<file path="config.mk">
export PLATFORM = asap7
export DESIGN_NAME = serial_subtractor
export DESIGN_NICKNAME = d
export VERILOG_FILES = /design/src/rtl/sub_pkg.sv /design/src/rtl/full_sub_cell.sv /design/src/rtl/half_sub_gate.sv /design/src/rtl/serial_subtractor.sv
export SDC_FILE = /design/constraint.sdc
export NUM_CORES = 1
export LEC_CHECK = 0
export BUFFER_PORTS_ARGS = -buffer_cell BUFx4_ASAP7_75t_R
export CORE_MARGIN = 1
export CORE_UTILIZATION = 60
export CORNER = TC
export CTS_CLUSTER_DIAMETER = 30
export DETAILED_ROUTE_END_ITERATION = 6
export GPL_TIMING_DRIVEN = 1
export MAX_ROUTING_LAYER = M5
export PLACE_DENSITY = 0.84
export SLEW_MARGIN = 20
export SYNTH_ARGS = -nofsm -noshare
export SYNTH_HDL_FRONTEND = slang
export SYNTH_SLANG_ARGS = --single-unit
</file>
<file path="constraint.sdc">
# times in ps, capacitances in fF
create_clock -name clk -period 330 [get_ports clk]
set_input_delay 66 -clock clk [delete_from_list [all_inputs] [get_ports clk]]
set_output_delay 66 -clock clk [all_outputs]
set_load 5 [all_outputs]
</file>
<file path="src/rtl/sub_pkg.sv">
// Shared types and defaults for the bit-serial subtractor.
package sub_pkg;

    typedef enum logic [1:0] {
        S_IDLE,
        S_SHIFT,
        S_DONE
    } sub_state_t;

    localparam int unsigned SUB_DEFAULT_WIDTH = 8;

endpackage : sub_pkg

</file>
<file path="src/rtl/full_sub_cell.sv">
// Full subtractor built from two half subtractors and a borrow OR.
module full_sub_cell (
    input  logic i_x,
    input  logic i_y,
    input  logic i_bin,
    output logic o_d,
    output logic o_bout
);

    logic w_d1;
    logic w_b1;
    logic w_b2;

    half_sub_gate u_hs0 (
        .i_x    (i_x),
        .i_y    (i_y),
        .o_d    (w_d1),
        .o_bout (w_b1)
    );

    half_sub_gate u_hs1 (
        .i_x    (w_d1),
        .i_y    (i_bin),
        .o_d    (o_d),
        .o_bout (w_b2)
    );

    assign o_bout = w_b1 | w_b2;

endmodule : full_sub_cell

</file>
<file path="src/rtl/half_sub_gate.sv">
// Half subtractor: d = x - y, borrow when y > x.
module half_sub_gate (
    input  logic i_x,
    input  logic i_y,
    output logic o_d,
    output logic o_bout
);

    assign o_d    = i_x ^ i_y;
    assign o_bout = ~i_x & i_y;

endmodule : half_sub_gate

</file>
<file path="src/rtl/serial_subtractor.sv">
// Bit-serial unsigned subtractor, LSB first, one bit per clock with start/done handshake.
module serial_subtractor
    import sub_pkg::*;
#(
    parameter int unsigned WIDTH = SUB_DEFAULT_WIDTH
) (
    input  logic             clk,
    input  logic             rst,
    input  logic             start,
    input  logic [WIDTH-1:0] a,
    input  logic [WIDTH-1:0] b,
    output logic             ready,
    output logic             busy,
    output logic             done,
    output logic [WIDTH-1:0] diff,
    output logic             borrow_out
);

    localparam int unsigned CNT_W = $clog2(WIDTH + 1);

    sub_state_t       r_state;
    logic [CNT_W-1:0] r_count;
    logic [WIDTH-1:0] r_a_sr;
    logic [WIDTH-1:0] r_b_sr;
    logic [WIDTH-1:0] r_diff_sr;
    logic             r_borrow;
    logic             r_ready;
    logic             r_busy;
    logic             r_done;
    logic [WIDTH-1:0] r_diff;
    logic             r_borrow_out;

    logic             w_d;
    logic             w_bout;

    full_sub_cell u_cell (
        .i_x    (r_a_sr[0]),
        .i_y    (r_b_sr[0]),
        .i_bin  (r_borrow),
        .o_d    (w_d),
        .o_bout (w_bout)
    );

    // FSM, shift datapath and registered handshake/result outputs
    always_ff @(posedge clk) begin
        if (rst) begin
            r_state      <= S_IDLE;
            r_count      <= '0;
            r_a_sr       <= '0;
            r_b_sr       <= '0;
            r_diff_sr    <= '0;
            r_borrow     <= 1'b0;
            r_ready      <= 1'b1;
            r_busy       <= 1'b0;
            r_done       <= 1'b0;
            r_diff       <= '0;
            r_borrow_out <= 1'b0;
        end else begin
            r_done <= 1'b0;
            case (r_state)
                S_IDLE, S_DONE: begin
                    if (start) begin
                        r_a_sr    <= a;
                        r_b_sr    <= b;
                        r_diff_sr <= '0;
                        r_borrow  <= 1'b0;
                        r_count   <= '0;
                        r_ready   <= 1'b0;
                        r_busy    <= 1'b1;
                        r_state   <= S_SHIFT;
                    end else begin
                        r_state <= S_IDLE;
                    end
                end
                S_SHIFT: begin
                    r_a_sr    <= r_a_sr >> 1;
                    r_b_sr    <= r_b_sr >> 1;
                    r_diff_sr <= {w_d, r_diff_sr[WIDTH-1:1]};
                    r_borrow  <= w_bout;
                    r_count   <= r_count + CNT_W'(1);
                    // Last bit: publish the completed result as we enter DONE
                    if (r_count == CNT_W'(WIDTH - 1)) begin
                        r_state      <= S_DONE;
                        r_busy       <= 1'b0;
                        r_ready      <= 1'b1;
                        r_done       <= 1'b1;
                        r_diff       <= {w_d, r_diff_sr[WIDTH-1:1]};
                        r_borrow_out <= w_bout;
                    end
                end
                default: begin
                    r_state <= S_IDLE;
                    r_ready <= 1'b1;
                    r_busy  <= 1'b0;
                end
            endcase
        end
    end

    assign ready      = r_ready;
    assign busy       = r_busy;
    assign done       = r_done;
    assign diff       = r_diff;
    assign borrow_out = r_borrow_out;

endmodule : serial_subtractor

</file>
==> run_results.csv, run 1 <==
group,metric,value,unit
global_routing,grt_max_degree,21,
synthesis,synth_common_cells,"DFFHQNx1 (42), INVx1 (23), NAND2x1 (23)",
synthesis,yosys_warnings,1,
sta,fin_skew,4.54,ps
floorplan,core,43.7,um^2
finish,multiInputGateArea,13.0,um^2
sta,setup_viol,0,
clock_tree,hold_buffers,0,
finish,fin_util,74.3,%
clock_tree,post_cts_resized,0,
clock_tree,cts_buffers,5,
clock_tree,worstSkewPairLatency,54,ps
power,p_leak,28.5,nW
outcome,status,"finished, final reports clean",
synthesis,synth_top_area_share,43.9,%
finish,area_growth,16.5,%
routing,drt_pass1_iterations,3,
power,switching_share,24.9,%
synthesis,synth_area,27.9,um^2
finish,nNetsFinal,244,
synthesis,post-synth-top-count-cell,"DFFHQNx1",
routing,wl_m3,209,um
sta,finalHoldViolations,0,
setup_path,start_kind,"flop",
sta,slew_headroom,73.7,%
finish,post_route_cells_drive_above_1_share,41.3,%
sta,whs,39.9,ps
floorplan,die_height,8.82,um
clock_tree,cts_buffer_depth,2,
placed_design,portBuffers,30,
sta,setup_ws,52.6,ps
routing,num_vias,1731,
sta,slew_viol_final,0,
routing,drc,0,
power,p_clk_share,34.4,%
finish,regArea,12.2,um^2
placed_design,dp_worst_setup_slack,59.4,ps
run,cap_violations,0,
power,ir_drop,2670,uV
synthesis,synth_ff_type,"DFFHQNx1",
worst_hold_path,hold_path.class,"primary input to flop",
power,internal_power,0.247,mW
global_routing,grt_pass1_wl,718,um
routing,wl_m2,177,um
setup_path,cp.arrival,316,ps
sta,fin_crit_sh,84.1,%
floorplan,rows,24,
setup_path,required,369,ps
routing,via_per_inst,6.34,
floorplan,fp.dieW,8.82,um
routing,drt_iter0_markers,30,
setup_path,crit_family,"flip-flops",
floorplan,ioPinCount,31,
routing,drtAntennaViolNets,0,
synthesis,synth_cells,196,
clock_tree,cts_htree_levels,2,
synthesis,yosysUniqueCellTypes,33,
sta,fin_crit,277,ps
setup_path,slowest_delay,90,ps
setup_path,end_kind,"flop",
floorplan,start_util,63.7,%
setup_path,cp_num_buf_inv,1,
setup_path,cp_max_fo,14,
synthesis,synth.largest_area_cell,"DFFHQNx1",
global_routing,grt_pass1_vias,1624,
routing,m4_length,25,um
power,p_sw,0.0821,mW
global_routing,track_usage,9.28,%
clock_tree,postCtsSetupRepairBufs,0,
synthesis,yosys-top-cells-area,"DFFHQNx1 (44%), OA21x2 (7.7%), AOI221x1 (7.3%)",
power,pwr-share-seq,50.4,%
setup_path,crit_type,"flop to flop",
clock_tree,clock-sinks,42,
synthesis,ys_ff_latch,42,
clock_tree,cts_tree,"done",
global_routing,grt-ovfl-total,0,
sta,worstMarginPinSlew,84.2,ps
routing,wire_per_inst,1.55,um
clock_tree,path_clk_slew,39,ps
sta,timing.setup.tns,0,ps
synthesis,syn_nets,216,
floorplan,dieArea,77.7,um^2
clock_tree,cts-root-buf,"BUFx2",
synthesis,synthArstFlopShare,0,%
placed_design,gp_congestion,0.575,
setup_path,crit_slowest_cell,"DFFHQNx1",
synthesis,synth_area_per_cell,0.142,um^2
finish,nFillCells,236,
setup_path,crit_chain,"AND2x4 > AO21x2 > BUFx3 > OA21x2 > AOI221x1",
power,power.total,0.329,mW
placed_design,dp_hpwl,317,um
sta,rsz0062_at_grt,"false",
power,powerDensity,10100,nW/um^2
sta,max_clock_freq,3600,MHz
routing,drt_wl_total,424,um
synthesis,synth-seq-area-share,43.9,%
power,pwr-share-comb,15.3,%
finish,diodes,0,
[worst paths after layout]
check        cells past startpoint       start  slack, ps      endpoint
max                              5  r_state[0]         53     r_b_sr[6]
min                              2         rst         40  r_diff_sr[7]
max reg2reg                      5  r_state[0]         53     r_b_sr[6]
min reg2reg                      1  borrow_out         53    borrow_out
[final cells by class]
cell class	count	share of cell area, %
Inverter	24	3.32
Sequential cell	42	37.7
Clock buffer	8	3.46
Timing Repair Buffer	36	11.0
Multi-Input combinational cell	115	40.2
Tap cell	48	4.31
[through the flow]
| step | instance area [um^2] | cells |
|---|---|---|
| 6_report | 32.5 | 273 |
| 5_1_grt | 32.5 | 273 |
| 4_1_cts | 32.5 | 273 |
| 3_5_place_dp | 31.4 | 265 |
| 3_3_place_gp | 31.4 | 265 |
| 2_1_floorplan | 27.9 | 196 |
[state kept, by name (all words and copies together), names as in the netlist]
register,count
r_count,4
r_diff_sr,7
r_borrow,1
borrow_out,1
r_a_sr,8
diff,8
busy,1
done,1
r_b_sr,8
ready,1
r_state,2
[cells in the final DEF (no fill, tap or decap), types with 5 or more instances in the layout]
master    synthesis  layout
BUFx3             2       6
DFFHQNx1         42      42
OA211x2           9       9
NOR2x1            6       6
BUFx4             0      30
BUFx2             7       5
OA21x2           21      21
OAI22x1           7       7
NAND2x1          23      23
AND2x2           12      12
AOI221x1         10      10
INVx1            23      23
[routing by layer]
layer / share of wire (%) / vias up / global-route usage (%)
M6: 0 / 0 / -
M7: 0 / - / -
M1: - / 722 / -
M2: 42 / 921 / 16.2
M3: 49 / 67 / 14.0
M4: 5.9 / 21 / 2.24
M5: 2.6 / 0 / 2.34
[kinds of logic after synthesis]
kind of cell    after synthesis  share of synthesized area [%]
compound gates               60                           28.0
xor+xnor                      1                          0.575
fa+ha+maj                     1                          0.732
buf+inv                      39                           9.26
flops                        42                           43.9
simple gates                 53                           17.5
[power groups by stage]
stage | Combinational, mW | Clock, mW | Sequential [mW]
6_report | 0.0502 | 0.113 | 0.166
3_5_place_dp | 0.0501 | 0 | 0.173
4_1_cts | 0.0504 | 0.114 | 0.166
3_3_place_gp | 0.0494 | 0 | 0.172
5_1_grt | 0.0526 | 0.118 | 0.166
2_1_floorplan | 0.0440 | 0 | 0.171
(Power assumes the default switching activity.)
==> inputs of run 2 (changes only) <==
Settings changed: CORE_UTILIZATION 60 to 51, PLACE_DENSITY 0.84 to 0.77.
Clock period 330 ps to 230 ps, I/O delays scaled along.
==> run 2 against run 1 <==
  * Die area increased by 14%
  * Cell count grew 5.9%
  * Core utilization is 11 points lower
  * Global-route usage decreased by 1.2 points
  * Clock skew increased by 0.46 ps
  * Via count shrank 1.7%
  * Hold slack lost 19 ps
  * Sequential share of layout area decreased by 1.5 points
  * Clock-buffer cell count did not move
  * Non-clock buffer count rose by 10
==> run_results.csv, run 2 (synthesized netlist as in run 1, its figures left out) <==
group,metric,value,unit
outcome,status,"finished, final reports clean",
sta,worstMarginPinSlew,98.5,ps
floorplan,dieArea,88.2,um^2
finish,nNetsFinal,254,
placed_design,portBuffers,30,
global_routing,grt-ovfl-total,0,
power,p_leak,30.8,nW
power,power.total,0.479,mW
routing,drt_pass1_iterations,3,
sta,fin_crit_sh,97.0,%
floorplan,start_util,52.1,%
routing,num_vias,1701,
power,internal_power,0.359,mW
power,p_sw,0.120,mW
setup_path,end_kind,"flop",
global_routing,grt_max_degree,20,
floorplan,ioPinCount,31,
clock_tree,cts_buffer_depth,2,
clock_tree,hold_buffers,0,
sta,setup_ws,6.87,ps
sta,setup_viol,0,
setup_path,crit_type,"flop to flop",
setup_path,cp.arrival,264,ps
routing,drt_wl_total,417,um
finish,layout_common_cells,"DFFHQNx1 (41), BUFx4 (30), INVx1 (23), NAND2x1 (23), OA21x2 (21)",
finish,final_common_cell,"DFFHQNx1",
routing,dr.max_layer_used,"M5",
power,pwr-share-seq,49.4,%
global_routing,grt_pass1_vias,1612,
routing,wl_m2,181,um
sta,slew_headroom,69.2,%
clock_tree,cts_buffers,5,
finish,nFillCells,291,
clock_tree,cts-root-buf,"BUFx2",
finish,area_growth,21.4,%
global_routing,track_usage,8.07,%
setup_path,start_kind,"flop",
sta,whs,20.7,ps
setup_path,required,271,ps
placed_design,dp_worst_setup_slack,6.01,ps
clock_tree,cts_htree_levels,2,
floorplan,die_height,9.39,um
floorplan,core,53.5,um^2
power,pwr-share-comb,16.5,%
sta,finalHoldViolations,0,
clock_tree,clock-sinks,42,
sta,fin_crit,223,ps
routing,drc,0,
setup_path,slowest_delay,72,ps
finish,multiInputGateArea,13.0,um^2
finish,fin_util,63.2,%
routing,wl_m3,190,um
clock_tree,worstSkewPairLatency,55,ps
global_routing,grt_pass1_wl,697,um
floorplan,fp.dieW,9.39,um
sta,slew_viol_final,0,
floorplan,rows,27,
routing,drtAntennaViolNets,0,
routing,drt_iter0_markers,33,
setup_path,crit_chain,"BUFx3 > OR4x1 > XOR2x2 > AND3x1",
power,ir_drop,3110,uV
sta,max_clock_freq,4480,MHz
placed_design,dp_hpwl,297,um
setup_path,crit_slowest_cell,"DFFHQNx1",
setup_path,cp_max_fo,5,
power,p_clk_share,34.1,%
worst_hold_path,hold_path.class,"primary input to flop",
finish,regArea,12.3,um^2
sta,fin_skew,5.00,ps
power,powerDensity,14100,nW/um^2
clock_tree,cts_tree,"done",
finish,diodes,0,
power,switching_share,25.0,%
run,cap_violations,0,
clock_tree,path_clk_slew,40,ps
routing,wire_per_inst,1.44,um
routing,m4_length,28,um
placed_design,gp_congestion,0.537,
finish,post_route_cells_drive_above_1_share,44.3,%
sta,rsz0062_at_grt,"false",
sta,timing.setup.tns,0,ps
routing,via_per_inst,5.89,
-- run 2: changes by cell type in the layout (fill, tap and decap cells not counted) --
cell      previous run  this run
DFFHQNx1            42        41
DFFHQNx2             0         1
BUFx6f               0         5
BUFx3                6        11
-- run 2: timing repair --
action	in CTS	in global routing
resized for setup	1	0
setup endpoints to repair	1	1
pin swaps	0	0
setup buffers	0	5
gates cloned	0	0
-- run 2: layout make-up --
type / instances / area share (%)
timing repair buffer: 46 / 14.0
inverter: 24 / 3.19
multi-input combinational: 115 / 38.6
tap: 54 / 4.65
clock buffer: 8 / 3.32
sequential: 42 / 36.2
-- run 2: critical path: cells and delay by family (launching register included) --
family	cells	cell delay [ps]
flip-flops	1	72
AND/OR/NAND/NOR	2	68
XOR/XNOR	1	37
buffers and inverters	1	32
-- run 2: power groups by stage --
stage | clock [mW] | sequential (mW) | combinational [mW]
after floorplan | 0 | 0.245 | 0.0631
after global placement | 0 | 0.246 | 0.0775
after detailed placement | 0 | 0.246 | 0.0778
after CTS | 0.164 | 0.237 | 0.0780
after global routing | 0.170 | 0.237 | 0.0828
final | 0.163 | 0.237 | 0.0790
-- run 2: final timing paths --
kind	from	to	slack, ps	cells after the start
setup / recovery	r_state[0]	r_count[2]	7	4
setup reg to reg	r_state[0]	r_count[2]	7	4
hold reg to reg	borrow_out	borrow_out	51	1
hold / removal	b[6]	r_b_sr[6]	21	3
-- run 2: per-stage QoR --
stage	std cells	area (um^2)
2_1_floorplan	196	27.9
3_3_place_gp	276	32.3
3_5_place_dp	276	32.3
4_1_cts	284	33.4
5_1_grt	289	33.8
6_report	289	33.8
-- run 2: per-layer routing --
layer / global-route usage (%) / vias up
M1: - / 742
M2: 13.6 / 883
M3: 11.6 / 56
M4: 2.61 / 20
M5: 2.63 / 0
M6: - / 0
M7: - / -
==> inputs of run 3 (changes only) <==
Settings changed: CORE_ASPECT_RATIO set to 1.75.
==> run 3 against run 2 <==
  * Non-clock buffer count down 3
  * Highest routed layer unchanged
  * Routed wire length is 2.2% higher
  * Setup slack got worse by 1.1 ps
  * Largest power group unchanged
  * Critical path type unchanged
  * Largest cell class unchanged
  * Register-to-register slack about the same
  * Critical endpoint unchanged
  * Via count up 2.1%
==> run_results.csv, run 3 (synthesized netlist as in run 1, its figures left out) <==
group,metric,value,unit
clock_tree,worstSkewPairLatency,56,ps
worst_hold_path,hold_path.class,"primary input to flop",
worst_hold_path,worstHoldStart,"b[6]",
sta,setup_viol,0,
setup_path,end_kind,"flop",
finish,nNetsFinal,251,
finish,fin_cells,302,
floorplan,rows,35,
sta,finalHoldViolations,0,
setup_path,cp_max_fo,6,
routing,drtAntennaViolNets,0,
global_routing,grt-ovfl-total,0,
placed_design,dp_hpwl,317,um
setup_path,reg2reg_to,"r_count[2]",
run,cap_violations,0,
sta,fin_crit_sh,97.5,%
sta,setup_ws,5.77,ps
finish,post_route_cells_drive_above_1_share,43.1,%
setup_path,required,273,ps
placed_design,placed_cells,293,
routing,num_vias,1737,
power,p_leak,29.4,nW
power,powerDensity,13000,nW/um^2
finish,diodes,0,
placed_design,portBuffers,30,
clock_tree,path_clk_slew,42,ps
setup_path,crit-reg2reg-launch,"r_state[0]",
setup_path,crit_type,"flop to flop",
sta,worstMarginPinSlew,60.5,ps
finish,fin_util,63.9,%
routing,drt_pass1_iterations,2,
finish,nFillCells,261,
routing,drc,0,
clock_tree,cts_buffer_depth,2,
worst_hold_path,min_path_cells,3,
setup_path,regToRegSetupSlack,6,ps
setup_path,slowest_delay,76,ps
floorplan,ioPinCount,31,
routing,wire_per_inst,1.41,um
routing,drt_iter0_markers,34,
sta,timing.setup.tns,0,ps
setup_path,start_kind,"flop",
clock_tree,post_cts_resized,0,
clock_tree,cts_tree,"done",
setup_path,crit_slowest_cell,"DFFHQNx1",
finish,final_common_cell,"DFFHQNx1",
sta,fin_crit,224,ps
finish,area_growth,20.6,%
clock_tree,hold_buffers,0,
routing,via_per_inst,5.75,
clock_tree,cts-root-buf,"BUFx2",
floorplan,start_util,53.0,%
setup_path,crit_chain,"BUFx3 > OR4x1 > XOR2x2 > AND3x1",
floorplan,fp.dieW,7.59,um
sta,slew_viol_final,0,
floorplan,core,52.6,um^2
setup_path,cp.arrival,267,ps
placed_design,gp_congestion,0.507,
sta,fin_skew,6.17,ps
global_routing,grt_pass1_wl,725,um
setup_path,reg2regPathDepth,4,
routing,drt_wl_total,426,um
sta,slew_headroom,81.1,%
sta,max_clock_freq,4460,MHz
global_routing,grt_pass1_vias,1726,
global_routing,track_usage,8.05,%
global_routing,grt_max_degree,26,
clock_tree,clock-sinks,42,
finish,layout_common_cells,"DFFHQNx1 (42), BUFx4 (30), INVx1 (23), NAND2x1 (23), OA21x2 (21)",
clock_tree,cts_htree_levels,2,
worst_hold_path,hold-path-endpoint,"r_b_sr[6]",
floorplan,dieArea,89.4,um^2
placed_design,dp_worst_setup_slack,8.32,ps
outcome,status,"finished, final reports clean",
floorplan,die_height,11.8,um
clock_tree,postCtsSetupRepairBufs,0,
clock_tree,cts_buffers,5,
power,ir_drop,6620,uV
sta,rsz0062_at_grt,"false",
run 3: cell types whose count changed in the layout (fill, tap and decap cells not counted):
cell	change
DFFHQNx2	-1
BUFx4f	-1
INVx6	+1
BUFx24	-1
BUFx6f	-1
BUFx3	-2
DFFHQNx1	+1
INVx3	+1
run 3: cell type report:
class | instances | area (um^2) | share of cell area, %
timing repair buffer | 43 | 4.43 | 13.2
sequential | 42 | 12.2 | 36.4
clock inverter | 2 | 0.190 | 0.564
multi-input combinational | 115 | 13.0 | 38.8
clock buffer | 6 | 0.569 | 1.69
tap | 70 | 2.04 | 6.07
inverter | 24 | 1.08 | 3.21
run 3: worst max-delay path by stage:
stage | start | end
final | r_state[0] | r_count[2]
after global routing | r_state[0] | r_count[2]
after CTS | r_state[0] | r_count[2]
after detailed placement | r_state[0] | r_count[2]
after global placement | r_state[0] | r_count[2]
after floorplan | r_count[0] | diff[1]
run 3: per-stage QoR:
| stage | hold WS, ps | instance area (um^2) | power [mW] |
|---|---|---|---|
| floorplan | 51.4 | 27.9 | 0.308 |
| global placement | 52.9 | 32.8 | 0.325 |
| detailed placement | 53.5 | 32.8 | 0.325 |
| CTS | 18.2 | 33.5 | 0.438 |
| global route | 16.3 | 33.6 | 0.448 |
| finish | 19.0 | 33.6 | 0.437 |
run 3: power breakdown:
part / switching (mW) / leakage, nW / internal, mW / total, mW
Sequential: 0.00826 / 9.34 / 0.228 / 0.237
Clock: 0.0760 / 0.878 / 0.0454 / 0.121
Combinational: 0.0390 / 19.1 / 0.0396 / 0.0785
Total: 0.123 / 29.4 / 0.313 / 0.437
run 3: worst max-delay path: cells and delay by family (launching register included):
kind	cells	cell delay, ps
flops	1	76
simple gates	2	66
xor+xnor	1	36
buf+inv	1	33
run 3: routing by layer:
metal  vias to the layer above  GRT usage, %  part of all wire, %  routed length [um]
M1                         736             -                    -                   -
M2                         930          11.8                   38                 160
M3                          52          13.5                   53                 224
M4                          19          2.11                  5.2                  22
M5                           0          2.67                  4.5                  19
M6                           0             -                    0                   0
M7                           -             -                    0                   0
